This design was run with modified .lib files in place of the original ASAP7 PDK's. Gate delays, capacitances and power were changed (see the excerpt below), so these are not the results of the original ASAP7. The PDK's .lef, .gds and wire RC files are unchanged.

## config.mk

```make
export PLATFORM = asap7
export DESIGN_NAME = rom_fetch_arbiter_flat
export DESIGN_NICKNAME = d
export VERILOG_FILES = /design/src/rtl/rom_fetch_arbiter_pkg.sv /design/src/rtl/rom_fetch_arbiter_if.sv /design/src/rtl/rom_fetch_arbiter_starve_counter.sv /design/src/rtl/rom_fetch_arbiter.sv /design/src/flat_wrapper.sv
export SDC_FILE = /design/constraint.sdc
export NUM_CORES = 1
export LEC_CHECK = 0
export ABC_AREA = 0
export BUFFER_PORTS_ARGS = -buffer_cell BUFx2_ASAP7_75t_R
export CAP_MARGIN = 40
export CELL_PAD_IN_SITES_DETAIL_PLACEMENT = 0
export CELL_PAD_IN_SITES_GLOBAL_PLACEMENT = 1
export CORE_MARGIN = 3
export CORE_UTILIZATION = 35
export CORNER = TC
export CTS_CLUSTER_DIAMETER = 20
export DETAILED_ROUTE_END_ITERATION = 8
export PLACE_DENSITY = 0.91
export SKIP_LAST_GASP = 1
export SLEW_MARGIN = 20
export SYNTH_ARGS = -nofsm -noshare
export SYNTH_HDL_FRONTEND = slang
export SYNTH_SLANG_ARGS = --single-unit
export TC_NLDM_LIB_FILES = /design/modified/asap7sc7p5t_AO_RVT_TT_nldm_211120.lib /design/modified/asap7sc7p5t_INVBUF_RVT_TT_nldm_220122.lib /design/modified/asap7sc7p5t_OA_RVT_TT_nldm_211120.lib /design/modified/asap7sc7p5t_SIMPLE_RVT_TT_nldm_211120.lib /design/modified/asap7sc7p5t_SEQ_RVT_TT_nldm_220123.lib
```

## constraint.sdc

```tcl
# times in ps, capacitances in fF
create_clock -name clock -period 420 [get_ports clock]
set_input_delay 21 -clock clock [delete_from_list [all_inputs] [get_ports clock]]
set_output_delay 21 -clock clock [all_outputs]
set_load 1 [all_outputs]
```

## src/rtl/rom_fetch_arbiter_pkg.sv

```systemverilog
// Shared constants and helpers for the instruction ROM fetch arbiter.
// Bus widths, enable levels, response port codes and the starvation default.
// Also provides the counter-width and alignment helpers used by the RTL.
package rom_fetch_arbiter_pkg;

  localparam int INST_ADDR_BUS = 32;
  localparam int INST_DATA_BUS = 32;

  localparam logic ENABLE  = 1'b1;
  localparam logic DISABLE = 1'b0;

  localparam logic [INST_DATA_BUS-1:0] ZERO_WORD = '0;

  // Owner codes carried on rsp_port.
  localparam logic PORT_IF  = 1'b0;
  localparam logic PORT_DBG = 1'b1;

  localparam int STARVE_LIMIT_DEFAULT = 4;

  // Bits needed to hold 0..limit; at least one bit so a zero limit still elaborates.
  function automatic int cnt_width(input int limit);
    return (limit < 1) ? 1 : $clog2(limit + 1);
  endfunction

  // Instruction words are 4-byte aligned.
  function automatic logic is_aligned(input logic [1:0] lsb);
    return (lsb == 2'b00);
  endfunction

endpackage

```

## src/rtl/rom_fetch_arbiter_if.sv

```systemverilog
// Bundle of requester, response and ROM signals around the fetch arbiter.
// Ports: if_* (IF fetch), dbg_* (debug read), rsp_* (registered response), rom_* (ROM port).
// slave = the arbiter's view; master = the surrounding pipeline/debug/ROM view.
interface rom_fetch_arbiter_if
  import rom_fetch_arbiter_pkg::*;
#(
  parameter int ADDR_W = INST_ADDR_BUS,
  parameter int DATA_W = INST_DATA_BUS
);

  // IF-stage fetch requester
  logic              if_req;
  logic [ADDR_W-1:0] if_addr;
  logic              if_ack;
  logic              if_stall;

  // Debug / loader requester
  logic              dbg_req;
  logic [ADDR_W-1:0] dbg_addr;
  logic              dbg_ack;

  // Registered response, one cycle after the grant
  logic              rsp_valid;
  logic              rsp_port;
  logic [DATA_W-1:0] rsp_data;
  logic              rsp_err;

  // Combinational ROM read port
  logic              rom_ce;
  logic [ADDR_W-1:0] rom_addr;
  logic [DATA_W-1:0] rom_data;

  modport slave (
    input  if_req, if_addr, dbg_req, dbg_addr, rom_data,
    output if_ack, if_stall, dbg_ack,
    output rsp_valid, rsp_port, rsp_data, rsp_err,
    output rom_ce, rom_addr
  );

  modport master (
    output if_req, if_addr, dbg_req, dbg_addr, rom_data,
    input  if_ack, if_stall, dbg_ack,
    input  rsp_valid, rsp_port, rsp_data, rsp_err,
    input  rom_ce, rom_addr
  );

endinterface

```

## src/rtl/rom_fetch_arbiter_starve_counter.sv

```systemverilog
// Saturating count of consecutive IF wins while the debug port waits.
// Ports: clock/reset; inc (IF won over a pending debug), clr (debug granted or idle), sat (limit reached).
// Clear has priority over increment; the count parks at LIMIT and never wraps.
module rom_starve_counter
  import rom_fetch_arbiter_pkg::*;
#(
  parameter int LIMIT = STARVE_LIMIT_DEFAULT
) (
  input  logic clock,
  input  logic reset,
  input  logic inc,
  input  logic clr,
  output logic sat
);

  localparam int W = cnt_width(LIMIT);
  localparam logic [W-1:0] MAX = W'(LIMIT);

  logic [W-1:0] cnt;

  always_ff @(posedge clock or negedge reset) begin
    if (!reset) begin
      cnt <= '0;
    end else if (clr) begin
      cnt <= '0;
    end else if (inc && (cnt != MAX)) begin
      cnt <= cnt + W'(1);
    end
  end

  assign sat = (cnt == MAX);

endmodule

```

## src/rtl/rom_fetch_arbiter.sv

```systemverilog
// Shares the combinational instruction ROM port between IF fetch (port 0) and debug reads (port 1).
// Ports: clock, reset (async active-low), bus (slave modport: requests, acks, response, ROM drive).
// One grant per cycle, response registered one cycle later; IF has priority unless debug is starved.
module rom_fetch_arbiter
  import rom_fetch_arbiter_pkg::*;
#(
  parameter int ADDR_W       = INST_ADDR_BUS,
  parameter int DATA_W       = INST_DATA_BUS,
  parameter int STARVE_LIMIT = STARVE_LIMIT_DEFAULT
) (
  input  logic                clock,
  input  logic                reset,
  rom_fetch_arbiter_if.slave  bus
);

  logic              sat;
  logic              grant_if;
  logic              grant_dbg;
  logic              grant;
  logic              gnt_port;
  logic [ADDR_W-1:0] gnt_addr;
  logic              aligned;
  logic              rom_go;

  logic              rsp_valid_q;
  logic              rsp_port_q;
  logic [DATA_W-1:0] rsp_data_q;
  logic              rsp_err_q;

  // Debug wins when it is alone or once IF has won STARVE_LIMIT times in a row against it.
  always_comb begin
    grant_dbg = bus.dbg_req & (~bus.if_req | sat);
    grant_if  = bus.if_req & ~grant_dbg;
    grant     = grant_if | grant_dbg;
    gnt_port  = grant_dbg ? PORT_DBG : PORT_IF;
    gnt_addr  = grant_dbg ? bus.dbg_addr : bus.if_addr;
    aligned   = is_aligned(gnt_addr[1:0]);
    rom_go    = grant & aligned;
  end

  // A misaligned grant is still acked (it gets an error response) but never reaches the ROM.
  assign bus.if_ack   = grant_if;
  assign bus.dbg_ack  = grant_dbg;
  assign bus.if_stall = bus.if_req & ~grant_if;
  assign bus.rom_ce   = rom_go ? ENABLE : DISABLE;
  assign bus.rom_addr = rom_go ? gnt_addr : '0;

  rom_starve_counter #(
    .LIMIT (STARVE_LIMIT)
  ) u_starve (
    .clock (clock),
    .reset (reset),
    .inc   (grant_if & bus.dbg_req),
    .clr   (grant_dbg | ~bus.dbg_req),
    .sat   (sat)
  );

  // Data and owner hold between responses; the error flag only qualifies a live response.
  always_ff @(posedge clock or negedge reset) begin
    if (!reset) begin
      rsp_valid_q <= 1'b0;
      rsp_port_q  <= PORT_IF;
      rsp_data_q  <= '0;
      rsp_err_q   <= 1'b0;
    end else begin
      rsp_valid_q <= grant;
      if (grant) begin
        rsp_port_q <= gnt_port;
        rsp_err_q  <= ~aligned;
        rsp_data_q <= aligned ? bus.rom_data : DATA_W'(ZERO_WORD);
      end else begin
        rsp_err_q  <= 1'b0;
      end
    end
  end

  assign bus.rsp_valid = rsp_valid_q;
  assign bus.rsp_port  = rsp_port_q;
  assign bus.rsp_data  = rsp_data_q;
  assign bus.rsp_err   = rsp_err_q;

endmodule

```

## src/flat_wrapper.sv

```systemverilog
// flat-port wrapper written by rule: the top's interface ports become plain ports
module rom_fetch_arbiter_flat import rom_fetch_arbiter_pkg::*;
#(
  parameter int ADDR_W       = INST_ADDR_BUS,
  parameter int DATA_W       = INST_DATA_BUS,
  parameter int STARVE_LIMIT = STARVE_LIMIT_DEFAULT
)
  (clock, reset, bus_if_req, bus_if_addr, bus_dbg_req, bus_dbg_addr, bus_rom_data, bus_if_ack, bus_if_stall, bus_dbg_ack, bus_rsp_valid, bus_rsp_port, bus_rsp_data, bus_rsp_err, bus_rom_ce, bus_rom_addr);
  rom_fetch_arbiter_if #(.ADDR_W(ADDR_W), .DATA_W(DATA_W)) bus_i ();
  input  logic clock;
  input  logic reset;
  input wire logic [$bits(bus_i.if_req)-1:0] bus_if_req;
  input wire logic [$bits(bus_i.if_addr)-1:0] bus_if_addr;
  input wire logic [$bits(bus_i.dbg_req)-1:0] bus_dbg_req;
  input wire logic [$bits(bus_i.dbg_addr)-1:0] bus_dbg_addr;
  input wire logic [$bits(bus_i.rom_data)-1:0] bus_rom_data;
  output wire logic [$bits(bus_i.if_ack)-1:0] bus_if_ack;
  output wire logic [$bits(bus_i.if_stall)-1:0] bus_if_stall;
  output wire logic [$bits(bus_i.dbg_ack)-1:0] bus_dbg_ack;
  output wire logic [$bits(bus_i.rsp_valid)-1:0] bus_rsp_valid;
  output wire logic [$bits(bus_i.rsp_port)-1:0] bus_rsp_port;
  output wire logic [$bits(bus_i.rsp_data)-1:0] bus_rsp_data;
  output wire logic [$bits(bus_i.rsp_err)-1:0] bus_rsp_err;
  output wire logic [$bits(bus_i.rom_ce)-1:0] bus_rom_ce;
  output wire logic [$bits(bus_i.rom_addr)-1:0] bus_rom_addr;
  assign bus_i.if_req = bus_if_req;
  assign bus_i.if_addr = bus_if_addr;
  assign bus_i.dbg_req = bus_dbg_req;
  assign bus_i.dbg_addr = bus_dbg_addr;
  assign bus_i.rom_data = bus_rom_data;
  assign bus_if_ack = bus_i.if_ack;
  assign bus_if_stall = bus_i.if_stall;
  assign bus_dbg_ack = bus_i.dbg_ack;
  assign bus_rsp_valid = bus_i.rsp_valid;
  assign bus_rsp_port = bus_i.rsp_port;
  assign bus_rsp_data = bus_i.rsp_data;
  assign bus_rsp_err = bus_i.rsp_err;
  assign bus_rom_ce = bus_i.rom_ce;
  assign bus_rom_addr = bus_i.rom_addr;
  rom_fetch_arbiter #(.ADDR_W(ADDR_W), .DATA_W(DATA_W), .STARVE_LIMIT(STARVE_LIMIT)) u_core (.clock(clock), .reset(reset), .bus(bus_i));
endmodule
```

## asap7_excerpts/config.mk

```make
# Excerpt of asap7/config.mk
# A value set with ?= is a default, which the design's own settings replace.
export DONT_USE_CELLS          = *x1p*_ASAP7* *xp*_ASAP7*
export DONT_USE_CELLS          += SDF* ICG*
export MIN_ROUTING_LAYER       ?= M2
export MIN_CLK_ROUTING_LAYER   ?= M4
export MAX_ROUTING_LAYER       ?= M7
```

## asap7_excerpts/tech.lef

```lef
# Excerpt of asap7/lef/asap7_tech_1x_201209.lef
LAYER M1
  TYPE ROUTING ;
  DIRECTION VERTICAL ;
  PITCH 0.036 ;
  WIDTH 0.018 ;
END M1
LAYER M2
  TYPE ROUTING ;
  DIRECTION HORIZONTAL ;
  WIDTH 0.018 ;
  PITCH 0.045 0.036 ;
END M2
LAYER M3
  TYPE ROUTING ;
  DIRECTION VERTICAL ;
  PITCH 0.036 ;
  WIDTH 0.018 ;
END M3
LAYER M4
  TYPE ROUTING ;
  DIRECTION HORIZONTAL ;
  PITCH 0.048 ;
  WIDTH 0.024 ;
END M4
LAYER M5
  TYPE ROUTING ;
  DIRECTION VERTICAL ;
  PITCH 0.048 ;
  WIDTH 0.024 ;
END M5
LAYER M6
  TYPE ROUTING ;
  DIRECTION HORIZONTAL ;
  PITCH 0.064 ;
  WIDTH 0.032 ;
END M6
LAYER M7
  TYPE ROUTING ;
  DIRECTION VERTICAL ;
  PITCH 0.064 ;
  WIDTH 0.032 ;
  TYPE ROUTING ;
  DIRECTION VERTICAL ;
END M7
# Excerpt of asap7/lef/asap7sc7p5t_28_R_1x_220121a.lef
SITE asap7sc7p5t
  CLASS CORE ;
  SIZE 0.054 BY 0.270 ;
END asap7sc7p5t
```

## asap7_excerpts/setRC.tcl

```tcl
# Excerpt of asap7/setRC.tcl
# Resistance in kohm and capacitance in fF, per um of wire. Final timing uses extracted values instead.
set_layer_rc -layer M2 -resistance 4.62311E-02 -capacitance 1.84542E-01
set_layer_rc -layer M3 -resistance 3.63251E-02 -capacitance 1.53955E-01
set_layer_rc -layer M4 -resistance 2.03083E-02 -capacitance 1.89434E-01
set_layer_rc -layer M5 -resistance 1.93005E-02 -capacitance 1.71593E-01
set_layer_rc -layer M6 -resistance 1.18619E-02 -capacitance 1.76146E-01
set_layer_rc -layer M7 -resistance 1.25311E-02 -capacitance 1.47030E-01
set_wire_rc -signal -resistance 3.23151E-02 -capacitance 1.73323E-01
set_wire_rc -clock -resistance 5.13971E-02 -capacitance 1.44549E-01
```

## asap7_excerpts/modified/cells.lib

```liberty
/* modified .lib: these are not the original PDK's values */
/* Excerpt of the modified library that the flow read. It holds, for a selection of cell families,
   the type with the most total area after synthesis of the first run. Some cells of the worst setup
   path after synthesis of the first run are included. Some of that path's arcs have their delay
   table, with only the index points near the path's slews and loads. Where several tables fit an
   arc's edges, the slowest sets its delay; tables that set no delay on this path are left out. The
   other tables are samples, cut to their first index points. Units and nominal conditions, the same
   in each file, are given once. Other cells, attributes and tables are omitted. */
/* /design/modified/asap7sc7p5t_AO_RVT_TT_nldm_211120.lib (modified) */
library (asap7sc7p5t_AO_RVT_TT_nldm_211120) {
  delay_model : table_lookup;
  capacitive_load_unit (1,ff);
  leakage_power_unit : "1pW";
  time_unit : "1ps";
  voltage_unit : "1V";
  nom_voltage : 0.7;
  lu_table_template (delay_template_7x7_x1) {
    variable_1 : input_net_transition;
    variable_2 : total_output_net_capacitance;
  }
  power_lut_template (power_template_7x7_x1) {
    variable_1 : input_transition_time;
    variable_2 : total_output_net_capacitance;
  }
  cell (AO221x1_ASAP7_75t_R) {
    area : 0.1458;
    leakage_power () {
      value : 97.4988;
    }
    pin (Y) {
      direction : output;
      function : "(A1 * A2) + (B1 * B2) + (C)";
      max_capacitance : 46.08;
      timing () {
        related_pin : "C";
        timing_sense : positive_unate;
        timing_type : combinational;
        when : "(A1 * !A2 * !B1 * !B2)";
        cell_rise (delay_template_7x7_x1) {
          index_1 ("10, 20");
          index_2 ("0.72, 1.44");
          values ( \
            "33.2166, 38.7326", \
            "38.9308, 44.4188" \
          );
        }
      }
      internal_power () {
        related_pin : "C";
        when : "(!A1 * !A2 * !B1 * !B2)";
        rise_power (power_template_7x7_x1) {
          index_1 ("5, 10");
          index_2 ("0.72, 1.44, 2.88");
          values ( \
            "0.111898, 0.116397, 0.120621", \
            "0.109209, 0.113515, 0.118036" \
          );
        }
      }
    }
    pin (A1) {
      direction : input;
      capacitance : 0.443595;
    }
    pin (A2) {
      direction : input;
      capacitance : 0.41135;
    }
    pin (B1) {
      direction : input;
      capacitance : 0.486766;
    }
    pin (B2) {
      direction : input;
      capacitance : 0.455857;
    }
    pin (C) {
      direction : input;
      capacitance : 0.452759;
    }
  }
}
/* /design/modified/asap7sc7p5t_INVBUF_RVT_TT_nldm_220122.lib (modified) */
library (asap7sc7p5t_INVBUF_RVT_TT_nldm_211120) {
  lu_table_template (delay_template_7x7_x1) {
    variable_1 : input_net_transition;
    variable_2 : total_output_net_capacitance;
  }
  cell (BUFx2_ASAP7_75t_R) {
    area : 0.0729;
    leakage_power () {
      value : 114.598;
    }
    pin (Y) {
      direction : output;
      function : "A";
      max_capacitance : 92.16;
    }
    pin (A) {
      direction : input;
      capacitance : 0.598392;
    }
  }
  cell (BUFx6f_ASAP7_75t_R) {
    area : 0.1458;
    pin (Y) {
      direction : output;
      function : "A";
      max_capacitance : 184.32;
      timing () {
        related_pin : "A";
        timing_sense : positive_unate;
        timing_type : combinational;
        cell_rise (delay_template_7x7_x1) {
          index_1 ("10, 20, 40");
          index_2 ("2.88, 5.76, 11.52, 23.04");
          values ( \
            "21.0175, 24.1106, 29.5616, 39.7332", \
            "25.2486, 28.3292, 33.7576, 43.9201", \
            "31.6292, 34.8041, 40.2921, 50.5055" \
          );
        }
      }
    }
    pin (A) {
      direction : input;
      capacitance : 1.34721;
    }
  }
  cell (INVx1_ASAP7_75t_R) {
    area : 0.04374;
    leakage_power () {
      value : 42.9734;
    }
    pin (Y) {
      direction : output;
      function : "!A";
      max_capacitance : 46.08;
    }
    pin (A) {
      direction : input;
      capacitance : 0.8617;
    }
  }
  cell (INVx2_ASAP7_75t_R) {
    area : 0.05832;
    pin (Y) {
      direction : output;
      function : "!A";
      max_capacitance : 92.16;
      timing () {
        related_pin : "A";
        timing_sense : negative_unate;
        timing_type : combinational;
        cell_rise (delay_template_7x7_x1) {
          index_1 ("40, 80");
          index_2 ("1.44, 2.88");
          values ( \
            "17.8427, 24.1002", \
            "24.0299, 32.6911" \
          );
        }
      }
    }
    pin (A) {
      direction : input;
      capacitance : 1.65801;
    }
  }
  cell (INVx4_ASAP7_75t_R) {
    area : 0.08748;
    pin (Y) {
      direction : output;
      function : "!A";
      max_capacitance : 184.32;
      timing () {
        related_pin : "A";
        timing_sense : negative_unate;
        timing_type : combinational;
        cell_rise (delay_template_7x7_x1) {
          index_1 ("20, 40");
          index_2 ("5.76, 11.52, 23.04");
          values ( \
            "17.9395, 25.155, 39.0007", \
            "24.2478, 33.6343, 48.1055" \
          );
        }
      }
    }
    pin (A) {
      direction : input;
      capacitance : 3.24767;
    }
  }
}
/* /design/modified/asap7sc7p5t_OA_RVT_TT_nldm_211120.lib (modified) */
library (asap7sc7p5t_OA_RVT_TT_nldm_211120) {
  lu_table_template (delay_template_7x7_x1) {
    variable_1 : input_net_transition;
    variable_2 : total_output_net_capacitance;
  }
  cell (OA21x2_ASAP7_75t_R) {
    area : 0.10206;
    leakage_power () {
      value : 152.927;
    }
    pin (Y) {
      direction : output;
      function : "(A1 * B) + (A2 * B)";
      max_capacitance : 92.16;
    }
    pin (A1) {
      direction : input;
      capacitance : 0.654527;
    }
    pin (A2) {
      direction : input;
      capacitance : 0.690171;
    }
    pin (B) {
      direction : input;
      capacitance : 0.675732;
    }
  }
  cell (OAI21x1_ASAP7_75t_R) {
    area : 0.11664;
    pin (Y) {
      direction : output;
      function : "(!A1 * !A2) + (!B)";
      max_capacitance : 46.08;
      timing () {
        related_pin : "A2";
        timing_sense : negative_unate;
        timing_type : combinational;
        cell_fall (delay_template_7x7_x1) {
          index_1 ("10, 20, 40");
          index_2 ("5.76, 11.52");
          values ( \
            "22.195, 37.5667", \
            "24.491, 39.9157", \
            "29.0466, 44.4201" \
          );
        }
      }
    }
    pin (A1) {
      direction : input;
      capacitance : 1.31263;
    }
    pin (A2) {
      direction : input;
      capacitance : 1.12395;
    }
    pin (B) {
      direction : input;
      capacitance : 1.47581;
    }
  }
}
/* /design/modified/asap7sc7p5t_SIMPLE_RVT_TT_nldm_211120.lib (modified) */
library (asap7sc7p5t_SIMPLE_RVT_TT_nldm_211120) {
  lu_table_template (delay_template_7x7_x1) {
    variable_1 : input_net_transition;
    variable_2 : total_output_net_capacitance;
  }
  power_lut_template (power_template_7x7_x1) {
    variable_1 : input_transition_time;
    variable_2 : total_output_net_capacitance;
  }
  cell (AND3x1_ASAP7_75t_R) {
    area : 0.08748;
    leakage_power () {
      value : 90.684;
    }
    pin (Y) {
      direction : output;
      function : "(A * B * C)";
      max_capacitance : 46.08;
      timing () {
        related_pin : "B";
        timing_sense : positive_unate;
        timing_type : combinational;
        cell_rise (delay_template_7x7_x1) {
          index_1 ("20, 40, 80");
          index_2 ("0.72, 1.44, 2.88");
          values ( \
            "33.4796, 38.2011, 46.3843", \
            "38.4249, 43.3081, 51.6161", \
            "45.838, 50.754, 59.2179" \
          );
        }
      }
      internal_power () {
        related_pin : "C";
        rise_power (power_template_7x7_x1) {
          index_1 ("5, 10");
          index_2 ("0.72, 1.44, 2.88");
          values ( \
            "0.0951883, 0.0993406, 0.103803", \
            "0.0920581, 0.0960201, 0.10051" \
          );
        }
      }
    }
    pin (A) {
      direction : input;
      capacitance : 0.60155;
    }
    pin (B) {
      direction : input;
      capacitance : 0.564075;
    }
    pin (C) {
      direction : input;
      capacitance : 0.563336;
    }
  }
  cell (NAND2x1_ASAP7_75t_R) {
    area : 0.08748;
    leakage_power () {
      value : 80.2872;
    }
    pin (Y) {
      direction : output;
      function : "(!A) + (!B)";
      max_capacitance : 46.08;
      timing () {
        related_pin : "A";
        timing_sense : negative_unate;
        timing_type : combinational;
        cell_rise (delay_template_7x7_x1) {
          index_1 ("5, 10, 20");
          index_2 ("0.72, 1.44, 2.88");
          values ( \
            "18.575, 23.8809, 34.2298", \
            "21.6456, 27.1257, 37.44", \
            "28.1938, 33.5706, 44.0127" \
          );
        }
      }
    }
    pin (A) {
      direction : input;
      capacitance : 0.940674;
    }
    pin (B) {
      direction : input;
      capacitance : 0.940814;
    }
  }
  cell (NOR2x1_ASAP7_75t_R) {
    area : 0.08748;
    leakage_power () {
      value : 109.964;
    }
    pin (Y) {
      direction : output;
      function : "(!A * !B)";
      max_capacitance : 46.08;
      timing () {
        related_pin : "A";
        timing_sense : negative_unate;
        timing_type : combinational;
        cell_rise (delay_template_7x7_x1) {
          index_1 ("5, 10, 20");
          index_2 ("0.72, 1.44");
          values ( \
            "13.2945, 17.3134", \
            "15.4483, 19.4989", \
            "18.8679, 23.3752" \
          );
        }
      }
    }
    pin (A) {
      direction : input;
      capacitance : 1.04141;
    }
    pin (B) {
      direction : input;
      capacitance : 1.05787;
    }
  }
  cell (TIEHIx1_ASAP7_75t_R) {
    area : 0.04374;
    leakage_power () {
      value : 0.605015;
    }
    pin (H) {
      direction : output;
      function : "1";
    }
  }
  cell (XOR2x2_ASAP7_75t_R) {
    area : 0.16038;
    leakage_power () {
      value : 306.298;
    }
    pin (Y) {
      direction : output;
      function : "(A * !B) + (!A * B)";
      max_capacitance : 92.16;
      timing () {
        related_pin : "A";
        timing_sense : positive_unate;
        timing_type : combinational;
        when : "!B";
        cell_rise (delay_template_7x7_x1) {
          index_1 ("5, 10");
          index_2 ("1.44, 2.88");
          values ( \
            "32.0283, 37.4601", \
            "33.7055, 39.1337" \
          );
        }
      }
    }
    pin (A) {
      direction : input;
      capacitance : 0.976087;
    }
    pin (B) {
      direction : input;
      capacitance : 1.03035;
    }
  }
}
/* /design/modified/asap7sc7p5t_SEQ_RVT_TT_nldm_220123.lib (modified) */
library (asap7sc7p5t_SEQ_RVT_TT_nldm_220123) {
  lu_table_template (delay_template_7x7) {
    variable_1 : input_net_transition;
    variable_2 : total_output_net_capacitance;
  }
  power_lut_template (passive_power_template_7x1) {
    variable_1 : input_transition_time;
  }
  cell (DFFASRHQNx1_ASAP7_75t_R) {
    area : 0.37908;
    leakage_power () {
      value : 268.356;
    }
    pin (QN) {
      direction : output;
      function : "IQN";
      max_capacitance : 46.08;
      timing () {
        related_pin : "CLK";
        timing_sense : non_unate;
        timing_type : rising_edge;
        cell_fall (delay_template_7x7) {
          index_1 ("5, 10, 20");
          index_2 ("1.44, 2.88, 5.76");
          values ( \
            "83.7115, 96.7912, 116.129", \
            "86.1954, 99.2814, 118.619", \
            "91.0323, 104.121, 123.462" \
          );
        }
      }
    }
    pin (CLK) {
      direction : input;
      capacitance : 0.449012;
      internal_power () {
        when : "(!D * !RESETN * !SETN * !QN)";
        rise_power (passive_power_template_7x1) {
          index_1 ("5, 10");
          values ( \
            "0.304396, 0.301083" \
          );
        }
      }
    }
    pin (D) {
      direction : input;
      capacitance : 0.544829;
    }
    pin (RESETN) {
      direction : input;
      capacitance : 0.717596;
    }
    pin (SETN) {
      direction : input;
      capacitance : 1.04707;
    }
    ff (IQN,IQNN) {
      clear : "!SETN";
      clocked_on : "CLK";
      next_state : "!D";
      preset : "!RESETN";
    }
  }
}
```

# results with the modified .lib
After elaboration in Yosys (flattened, before gate mapping)
Index checks and enable logic that the tools add are counted. Widths: inputs -> output; s select.

Register bits: 38. Bits of input ports: 100. Output and inout bits: 71. Word-level logic and storage cells: 32.

$add $sub $neg: 1. Equal/unequal tests: 2. Mux-type cells: 8. Bitwise operators: 13. Reduce and logical (&&, ||, !) cells: 3.

Operators with widths (number): $mux 32 (3); $mux 3 (2); $and 1x1->1 (5); $not 1->1 (5); $add 3x1->3 const B (1); $eq 3x3->1 const B (1); $mux 1 (3); $ne 3x3->1 const B (1); $or 1x1->1 (3); $logic_not 2->1 (1); $reduce_bool 2->1 (1); $logic_and 1x1->1 (1).

Longest topological paths before layout
Gate-level depths: netlist of the first run.

Depth after elaboration: 9. Depth in mapped cells: 8. Depth with buffers taken out: 6.

Modules after synthesis
A second synthesis of the first run with hierarchy kept.

Cell total of the unflattened synthesis: 290. Area total of the unflattened synthesis: 36.727 um^2.

By module, submodules not included: rom_fetch_arbiter (times used 1, cells an instance 271, area each 34.336 um^2, seq. area each 13.268 um^2); rom_starve_counter (times used 1, cells an instance 19, area each 2.391 um^2, seq. area each 1.137 um^2).

Worst setup path after synthesis of the first run
OpenSTA, ideal clock, no wires.

Path kind: reg2reg. Start point: register u_core.u_starve.cnt[2]. End point: register u_core.rsp_data_q[2] (netlist: u_core.bus.rsp_data[2]). Library setup time: 40.7 ps. Arrival: 314.6 ps. Data required time: 379.3 ps. Setup slack: 64.6 ps. Stages on the path, launching flop included: 8. Path buffers: 1. Period minus slack after synthesis: 355.4 ps. Path through: DFFASRHQNx1 -> INVx2 -> AND3x1 -> OAI21x1 -> INVx4 -> BUFx6f -> AND3x1 -> AO221x1.

Longest elaborated chain between the ends: 6. Elaborated cells between the ends (all ways): 9. Those cells by class: eq/ne: 1; mux: 2; bitwise: 5; reduce/logical: 1.

Ends and longest elaborated chain: start: declaration (RTL line rom_fetch_arbiter_starve_counter.sv:19) `logic [W-1:0] cnt;`; start signal: assignment (RTL line rom_fetch_arbiter_starve_counter.sv:27) `cnt <= cnt + W'(1);`; $eq 3x3->1 * (RTL line rom_fetch_arbiter_starve_counter.sv:31) `assign sat = (cnt == MAX);`; $or 1x1->1 * (RTL line rom_fetch_arbiter.sv:32) `grant_dbg = bus.dbg_req & (~bus.if_req | sat);`; $and 1x1->1 * (RTL line rom_fetch_arbiter.sv:32); $mux 32 / $not 1->1 (equally long branches) (RTL line rom_fetch_arbiter.sv:36, rom_fetch_arbiter.sv:33); $logic_not 2->1 / $and 1x1->1 (equally long branches) (RTL line rom_fetch_arbiter_pkg.sv:27, rom_fetch_arbiter.sv:33); $mux 32 / $or 1x1->1 (equally long branches) (RTL line rom_fetch_arbiter.sv:70, rom_fetch_arbiter.sv:34); end signal: assignment (RTL line rom_fetch_arbiter.sv:70) `rsp_data_q <= aligned ? bus.rom_data : DATA_W'(ZERO_WORD);`; end: declaration (RTL line rom_fetch_arbiter.sv:27) `logic [DATA_W-1:0] rsp_data_q;`.

Mark *: on every way between the ends. The rest lies on a longest branch, timed or not. A chain may end at the register's enable or synchronous reset.

Final worst setup path of the first run
Start point: register u_core.u_starve.cnt[2]. End point: output port bus_rom_addr[3].

Longest elaborated chain between the ends: 8. Elaborated cells between the ends (all ways): 10. Those cells by class: eq/ne: 1; mux: 2; bitwise: 6; reduce/logical: 1.

Ends and longest elaborated chain: $eq 3x3->1 * (RTL line rom_fetch_arbiter_starve_counter.sv:31); $or 1x1->1 * (RTL line rom_fetch_arbiter.sv:32); $and 1x1->1 * (RTL line rom_fetch_arbiter.sv:32); $not 1->1 (RTL line rom_fetch_arbiter.sv:33) `grant_if = bus.if_req & ~grant_dbg;`; $and 1x1->1 (RTL line rom_fetch_arbiter.sv:33); $or 1x1->1 (RTL line rom_fetch_arbiter.sv:34) `grant = grant_if | grant_dbg;`; $and 1x1->1 (RTL line rom_fetch_arbiter.sv:38) `rom_go = grant & aligned;`; $mux 32 * (RTL line rom_fetch_arbiter.sv:46) `assign bus.rom_addr = rom_go ? gnt_addr : '0;`; end: declaration (RTL line flat_wrapper.sv:25) `output wire logic [$bits(bus_i.rom_addr)-1:0] bus_rom_addr;`.

Marks and branches as above.

The excerpt's cells in the synthesized netlist of the first run
Instances and area: DFFASRHQNx1 (number 38, area of all instances 14.405 um^2); AND3x1 (number 97, area of all instances 8.486 um^2); AO221x1 (number 32, area of all instances 4.666 um^2); OA21x2 (number 32, area of all instances 3.266 um^2); NOR2x1 (number 34, area of all instances 2.974 um^2); NAND2x1 (number 31, area of all instances 2.712 um^2); BUFx2 (number 26, area of all instances 1.895 um^2); INVx1 (number 37, area of all instances 1.618 um^2); BUFx6f (number 7, area of all instances 1.021 um^2); XOR2x2 (number 2, area of all instances 0.321 um^2); OAI21x1 (number 2, area of all instances 0.233 um^2); INVx2 (number 2, area of all instances 0.117 um^2); INVx4 (number 1, area of all instances 0.087 um^2); TIEHIx1 (number 1, area of all instances 0.044 um^2); types not in the excerpt (7) (number 12, area of all instances 1.152 um^2); all cells (number 354, area of all instances 42.996 um^2).

Worst setup path after synthesis of the first run, arc by arc
OpenSTA, ideal clock, no wires.

Path kind: reg2reg. Clock arrival at the launching flip-flop: 0.0 ps.

Arcs: DFFASRHQNx1 (arc CLK->QN, edge in and out rise->fall, slew at the input 0.0 ps, fanout 3, load 3.93 fF, arc delay 101.3 ps); INVx2 (arc A->Y, edge in and out fall->rise, slew at the input 64.5 ps, fanout 2, load 1.50 fF, arc delay 22.0 ps); AND3x1 (arc B->Y, edge in and out rise->rise, slew at the input 25.3 ps, fanout 1, load 1.12 fF, arc delay 37.5 ps); OAI21x1 (arc A2->Y, edge in and out rise->fall, slew at the input 22.4 ps, fanout 6, load 5.94 fF, arc delay 25.5 ps); INVx4 (arc A->Y, edge in and out fall->rise, slew at the input 39.6 ps, fanout 8, load 7.74 fF, arc delay 27.4 ps); BUFx6f (arc A->Y, edge in and out rise->rise, slew at the input 32.0 ps, fanout 10, load 8.35 fF, arc delay 34.7 ps); AND3x1 (arc B->Y, edge in and out rise->rise, slew at the input 21.8 ps, fanout 1, load 0.45 fF, arc delay 32.1 ps); AO221x1 (arc C->Y, edge in and out rise->rise, slew at the input 13.9 ps, fanout 1, load 0.54 fF, arc delay 34.1 ps).

Arrival: 314.6 ps. Data required time: 379.3 ps. Setup slack: 64.6 ps.

# results with the modified .lib
==> results of run 1 <==
[Yosys cell counts, drive strengths merged]
| cell | instances |
|---|---|
| AO221 | 32 |
| TIEHI | 1 |
| AND3 | 97 |
| AND4 | 1 |
| TIELO | 1 |
| XOR2 | 2 |
| NOR3 | 1 |
| OA21 | 32 |
| BUF | 37 |
| OAI21 | 2 |
| AO21 | 1 |
| NAND2 | 31 |
| NOR2 | 35 |
| INV | 40 |
| AND2 | 3 |
| DFFASRHQN | 38 |
[worst min-delay path, delay by kind of cell]
family | cells | cell delay (ps)
buffers and inverters | 1 | 21
AOI/OAI and AO/OA | 1 | 37
and+or+nand+nor | 1 | 19
[how the worst min path moves through the flow]
stage,start,end,depth (start not counted)
after floorplan,reset,u_core.bus.rsp_data[0],0
after global placement,reset,u_core.bus.rsp_data[28],1
after detailed placement,reset,u_core.bus.rsp_data[28],1
after CTS,bus_rom_data[24],u_core.bus.rsp_data[24],3
after global routing,bus_rom_data[24],u_core.bus.rsp_data[24],3
final,bus_rom_data[24],u_core.bus.rsp_data[24],3
[power by group through the flow]
stage	clock network [mW]	registers, mW	logic [mW]
2_1_floorplan	0	0.0933	0.0520
3_3_place_gp	0	0.0931	0.0899
4_1_cts	0.0578	0.0906	0.104
6_report	0.0567	0.0906	0.106
3_5_place_dp	0	0.0932	0.0909
5_1_grt	0.0607	0.0908	0.112
[metal layers]
metal | vias to the layer above | share of wire, % | track usage, %
M7 | - | 0 | 0
M6 | 0 | 0 | 0
M5 | 0 | 7.9 | 3.14
M4 | 86 | 26 | 7.85
M3 | 372 | 39 | 10.7
M2 | 2247 | 26 | 10.2
M1 | 1641 | - | -
[final cells by class]
cell class | count | area, µm²
Fill cell | 641 | 55.1
Multi-Input combinational cell | 237 | 23.5
Timing Repair Buffer | 226 | 19.5
Sequential cell | 38 | 14.4
Tap cell | 80 | 2.33
Inverter | 40 | 1.82
Tie cell | 40 | 1.75
Clock buffer | 5 | 0.510
Timing Repair inverter | 1 | 0.0583
Clock inverter | 1 | 0.0437
[cell usage in the layout (no fill, tap or decap), drive strengths merged, types with 2 or more instances in the layout]
| cell | Yosys | routed |
|---|---|---|
| NOR2 | 35 | 35 |
| DFFASRHQN | 38 | 38 |
| AND3 | 97 | 97 |
| OAI21 | 2 | 2 |
| XOR2 | 2 | 2 |
| TIELO | 1 | 2 |
| AO221 | 32 | 32 |
| AND2 | 3 | 3 |
| BUF | 37 | 231 |
| INV | 40 | 42 |
| TIEHI | 1 | 38 |
| OA21 | 32 | 32 |
| NAND2 | 31 | 31 |
[stage by stage]
stage | TNS (ps) | hold slack, ps
2_1_floorplan | 0 | -9.47
3_3_place_gp | 0 | 54.5
3_5_place_dp | 0 | 56.7
4_1_cts | -606 | 0.613
5_1_grt | -837 | 0.803
6_report | -565 | 1.87
[cell families after synthesis]
family | share of synthesized area, %
other | 0.203
XOR/XNOR | 0.746
flip-flops | 33.5
buffers and inverters | 11.8
AO/OA/AOI/OAI | 19.2
AND/OR/NAND/NOR | 34.5
[flip-flops by register name, indices dropped and copies added, names as in the netlist]
signal,cells
u_core.bus.rsp_data,32
u_core.bus.rsp_err,1
u_core.bus.rsp_port,1
u_core.bus.rsp_valid,1
u_core.u_starve.cnt,3
[timing repair]
item,CTS,global route
endpoints found under the hold margin,72,0
gates resized for setup,27,17
endpoints found under the setup margin,29,31
setup buffers,3,2
gates cloned,3,1
hold buffers,38,0
pin swaps,10,13
==> results by stage, run 1 <==
Route:
- The M3 layer wire length in the routed design is 627 µm.
- The post-detailed-route count of antenna-violating nets is 0.
- The remaining routing DRC violations is 0.
- The routed layout has 4346 vias.
- The sum of M4 wire segment lengths after detailed routing is 416 µm.
- The sum of routed wire segments on M2 is between 400 and 500 µm.
- Before antenna repair, the detailed router went through 4 iterations.
- The violation count after the first detailed-routing iteration is 192.
- The routed length per instance is 2.38 µm.
- Using the TritonRoute via totals, the vias-per-cell ratio works out to 6.51.
- The routed design has 1.59 mm of wire.

Critical path:
- In this design, the stage delay of the slowest critical-path cell is 103 ps.
- In this run the worst setup path terminates at bus_rom_addr[3].
- The kind of cell adding the most delay to the critical path is buffers and inverters.
- STA classifies the critical path endpoint as an output port.
- In this run the critical register-to-register path is captured at u_core.bus.rsp_data[24].
- The number of buffer and inverter stages on the critical path is 4.
- The most common cell type on the critical path is AND3x1_ASAP7_75t_R.
- The slowest cell on the critical path is DFFASRHQNx1_ASAP7_75t_R.
- The setup slack of the most critical reg-to-reg path is between 10 and 15 ps.
- The depth of the worst register-to-register path is 8.
- The start point of the critical path is u_core.u_starve.cnt[2].
- The worst register-to-register path begins at u_core.u_starve.cnt[2].
- The number of stages on the worst setup path is 8.
- STA classifies the critical path startpoint as a register.
- The critical path class is reg2out.
- The signal on the critical path passes through INVx2 > AND3x1 > OAI21x1 > INVx4 > BUFx24 > AND3x1 > OA21x2 > BUFx6f.
- For the worst setup path, the data arrival time is around 420 ps.
- Of all nets on the critical path, the largest fanout is 8.
- At the worst endpoint, the required time is 399 ps.

Global routing:
- Entering global routing, the biggest net connects 65 pins.
- The number of global-route vias before repair is approximately 4100.
- The final global-route overflow total is 0.
- The first global-routing pass estimated between 2 and 2.5 mm of wire.
- The global router's overall resource usage is under 10%.

Timing:
- Setup repair after global routing could not meet its margin everywhere.
- The number of pins with negative max-slew slack in the final report is 0.
- After layout, the worst path uses 106% of the clock period.
- The maximum clock frequency is 2250 MHz.
- The time the worst path needs with I/O delays and setup is approximately 440 ps.
- Headroom to the max-slew limit came out at 33.0%.
- Setup violations remaining at the end of the flow were counted as 31.
- The worst setup skew after layout is approximately 3.4 ps.
- For the pin with the worst max-slew slack, the measured transition is 215 ps.
- The final count of hold timing violations is 0.
- The final worst setup slack is -23.8 ps.

Synthesis:
- The largest total area in the synthesized netlist belongs to DFFASRHQNx1_ASAP7_75t_R.
- Synthesis produced ~350 cells.
- The area fraction of the dominant cell type after synthesis is 33.5%.
- The combined area of all synthesized cells is 43.0 µm².
- The synthesized area per cell is between 0.1 and 0.15 µm².
- The portion of the post-synthesis area used by sequential elements is 33.5%.
- For this run, the number of Yosys warnings is 1.
- Ranked by total cell area, the synthesized netlist is headed by DFFASRHQNx1_ASAP7_75t_R, AND3x1_ASAP7_75t_R, AO221x1_ASAP7_75t_R.
- Counting distinct cell types in the post-synthesis netlist gives 21.
- After synthesis the netlist holds a flip-flop and latch count of 38.

Power:
- Summing internal, switching and leakage power gives 0.254 mW.
- The internal power of the cells totals 0.168 mW.
- Per report_power, the combinational group accounts for between 40% and 50% of the total.
- The peak ir drop on the vdd network is 0.00236 V.
- The total leakage power is just under 50 nW.
- For this design the ratio of total power to cell area is 3970 nW/µm².
- The part of the total power dissipated in the clock network is 22.3%.
- The share of power burned in registers is 35.7%.
- The switching share of power is 33.7%.
- In this run the power spent charging and discharging nets is between 0.08 and 0.09 mW.

Run status:
- The run finished, with violations left.
- The checks that failed: setup timing.

Floorplan:
- The horizontal die dimension is 17.1 µm.
- In this run the count of I/O pins placed on the die edge is 171.
- Measured along the y axis, the die boundary spans 17.1 µm.
- The floorplan has 40 rows.
- The effective utilization at floorplan is 36.1%.
- The overall die area is 292 µm².
- The core outline area is between 100 and 150 µm².

Place:
- Once placement completed, the tool counted placed cells totaling 615.
- The HPWL after detailed placement is roughly 1.2 mm.
- The instance area after placement is 57.6 µm².
- The number of input and output port buffers inserted is 168.
- The pre-CTS setup slack is 35.2 ps.
- The final RePlAce weighted congestion is 0.529.

Final layout:
- The post-layout instance area is 63.9 µm².
- In the final layout, the share of cells above drive strength 1 is approximately 47%.
- The non-filler instance count after layout is about 670.
- The number of antenna repair diodes is 0.
- Compared with the post-synthesis result, the final layout area differs by 48.7%.
- The number of nets in the final layout is ~700.
- For this run, the share of the core covered by cells in the final layout is 53.7%.

CTS:
- Clock tree synthesis selected as its root buffer the cell BUFx4_ASAP7_75t_R.
- The tree built by TritonCTS fans out to 38 sinks.
- The TritonCTS clock tree is built.
- The latest clock arrival within the worst-skew pair is 72 ps.
- The clock-pin slew of the registers on the worst-case setup and hold paths is 26 ps.
- The clock buffer count from CTS is 5.
- The longest clock path from root to sink contains 2 buffers.
- The level count of the clock H-tree is 2.

Hold path:
- The path category of the worst min-delay check is in2reg.

Flow run:
- The number of maximum-capacitance constraint violations is 0.
Note: power is estimated with default switching activity, not from simulation.
==> run 2: changes to the inputs <==
- CORE_UTILIZATION: 35 -> 33
- CTS_CLUSTER_DIAMETER: 20 -> 5
- PLACE_DENSITY: 0.91 -> 0.88
# results with the modified .lib
==> results by stage, run 2 (synthesized netlist as in run 1, its figures left out) <==
Run status:
- The run finished, with violations left.
- The checks that failed: setup timing.

Power:
- The clock network accounts for 24.1% of the total power.
- The peak ir drop on the vdd network is roughly 0.0014 V.
- Overall power consumption after layout is estimated at 0.266 mW.
- The power per cell area is between 4000 and 5000 nW/µm².
- The total leakage power is between 50 and 60 nW.
- The internal power contribution is 0.177 mW.
- In this run, the combinational gates consume 42.0% of the power.
- The switching share of power is between 30% and 40%.
- In this run the power spent charging and discharging nets is 0.0893 mW.
- In this run, flip-flops and latches consume 34.0% of the power.

Route:
- The post-detailed-routing wire length is roughly 1.7 mm.
- The remaining routing DRC violations is 0.
- The total number of vias is 4336.
- The number of iterations in the first detailed-routing pass is 4.
- The via count normalized by instance count is 6.36.
- The count of nets left with antenna violations once routing finished came out at 0.
- The first routing iteration left between 150 and 200 violations.
- After detailed routing, the average wire length per cell comes to between 2 and 2.5 µm.

Timing:
- Derived from the worst setup path, the maximum achievable clock frequency is ~2300 MHz.
- Counting I/O delays and the setup requirement, the final critical path takes 437 ps.
- At the pin with the least slew margin, the transition time is 208 ps.
- Across all setup checks in the final design, the least slack found is -17.2 ps.
- Across all hold checks on the routed design, the worst slack comes to 1.81 ps.
- The final count of hold timing violations is 0.
- The worst setup skew after layout is 4.53 ps.
- The final-report setup violation count is a little over 40.
- The worst pin sits at a relative slew slack of 34.9%.
- For the final routed database, the setup TNS stands at -512 ps.
- Setup repair after global routing could not meet its margin everywhere.
- The number of pins with negative max-slew slack in the final report is 0.
- The portion of the clock cycle consumed by the worst path in the final layout is 104%.

Global routing:
- Entering global routing, the biggest net connects 65 pins.
- Global routing used 6.40% of the available tracks.
- The first global-routing pass estimated approximately 2.4 mm of wire.
- The final global-route overflow total is 0.
- The number of global-route vias before repair is 4199.

Floorplan:
- The core outline area is 126 µm².
- The number of top-level pins is approximately 170.
- The effective utilization at floorplan is 34.3%.
- The floorplan step defined a die boundary enclosing 303 µm².
- The number of placement rows is 41.
- The die is roughly 17 µm wide.
- The die boundary height is 17.4 µm.

Place:
- The instance area after placement is 57.4 µm².
- Counting tap cells, the placed design contains a total of 618 instances.
- The final RePlAce weighted congestion is 0.556.
- The HPWL after detailed placement is approximately 1.2 mm.
- The number of input and output port buffers inserted is 168.

CTS:
- The clock-pin slew of the registers on the worst-case setup and hold paths is 27 ps.
- The clock tree root buffer cell is BUFx4_ASAP7_75t_R.
- In this run, CTS created clock tree buffers numbering 5.
- The maximum root-to-sink buffer count is 2.
- The latest clock arrival within the worst-skew pair is about 73 ps.
- TritonCTS built the clock tree.
- The tree built by TritonCTS fans out to 38 sinks.
- The level count of the clock H-tree is 2.

Final layout:
- The non-filler instance count after layout is about 700.
- The final layout contains 699 nets.
- The number of antenna repair diodes is 0.
- The number of flip-flops under the largest register name is 32.
- The leading cell type in the layout, fill and taps excluded is BUFx2_ASAP7_75t_R.
- In the layout the commonest cells are BUFx2_ASAP7_75t_R, AND3x1_ASAP7_75t_R, DFFASRHQNx1_ASAP7_75t_R, TIEHIx1_ASAP7_75t_R, INVx1_ASAP7_75t_R.
- The filler cell count in the final layout is 678.
- The post-layout instance area is 65.9 µm².
- The area growth from synthesis to layout is 53.4%.
- In the final layout, the share of cells above drive strength 1 is 47.8%.

Flow run:
- The number of maximum-capacitance constraint violations is 0.

Critical path:
- Data on the critical path is required at its endpoint by about 400 ps.
- The worst setup path is of the reg2out kind.
- The highest fanout seen on the critical path is 6.
- STA classifies the critical path startpoint as a register.
- The setup slack of the most critical reg-to-reg path is -8 ps.
- Data on the critical path arrives at its endpoint at 416 ps.
- The type of destination of the critical path is an output port.

Hold path:
- The path class of the tightest hold or removal check is in2reg.
run 2: area by class of cell:
cell class / instances / area, µm² / share of cell area [%]
multi-input cells: 237 / 23.5 / 35.7
tie cells: 40 / 1.75 / 2.65
flip-flops and latches: 38 / 14.4 / 21.8
clock inverters: 1 / 0.0583 / 0.0884
clock buffers: 7 / 0.656 / 0.995
inverters: 40 / 1.82 / 2.76
repair buffers: 236 / 21.3 / 32.3
repair inverters: 1 / 0.0583 / 0.0884
well taps: 82 / 2.39 / 3.63
run 2: critical path, stage by stage (launching register included):
cell and delay (ps):
DFFASRHQNx1_ASAP7_75t_R 103, INVx2_ASAP7_75t_R 20, AND3x1_ASAP7_75t_R 38, OAI21x1_ASAP7_75t_R 21
INVx4_ASAP7_75t_R 23, BUFx12f_ASAP7_75t_R 32, BUFx12f_ASAP7_75t_R 26, AND3x1_ASAP7_75t_R 31
OA21x2_ASAP7_75t_R 24, BUFx6f_ASAP7_75t_R 21
run 2: metrics by stage:
step	setup slack, ps	utilization (%)
after floorplan	64.6	-
after global placement	36.5	45.7
after detailed placement	34.6	45.7
after CTS	-18.2	52.3
after global routing	-31.8	52.5
final	-17.2	52.5
run 2: worst paths after layout:
kind                                        startpoint                      end  depth (start not counted)
max in group asynchronous                        reset   u_core.bus.rsp_data[8]                          3
worst min register to register     u_core.bus.rsp_port      u_core.bus.rsp_port                          2
worst max register to register  u_core.u_starve.cnt[2]   u_core.bus.rsp_data[1]                         10
worst max-delay path            u_core.u_starve.cnt[2]          bus_rom_addr[6]                          9
min in group asynchronous                        reset  u_core.bus.rsp_data[27]                          3
worst min-delay path                        bus_if_req   u_core.u_starve.cnt[1]                          3
run 2: repair_timing:
action	in CTS	in global routing
hold buffers	39	0
endpoints found under the setup margin	30	31
gates resized for setup	76	6
endpoints found under the hold margin	73	0
pin swaps	28	2
setup buffers	8	2
gates cloned	8	0
run 2: power by group through the flow:
stage	Sequential (mW)	Combinational [mW]	Clock, mW
finish	0.0905	0.112	0.0641
global route	0.0907	0.118	0.0679
CTS	0.0905	0.112	0.0657
detailed placement	0.0932	0.0900	0
global placement	0.0931	0.0891	0
floorplan	0.0933	0.0520	0
run 2: routing by layer:
| metal | wire [µm] | share of wire [%] | track usage (%) |
|---|---|---|---|
| M2 | 471 | 28 | 10.5 |
| M3 | 667 | 40 | 11.2 |
| M4 | 403 | 24 | 7.61 |
| M5 | 110 | 6.7 | 2.74 |
| M6 | 0 | 0 | 0 |
| M7 | 0 | 0 | 0 |
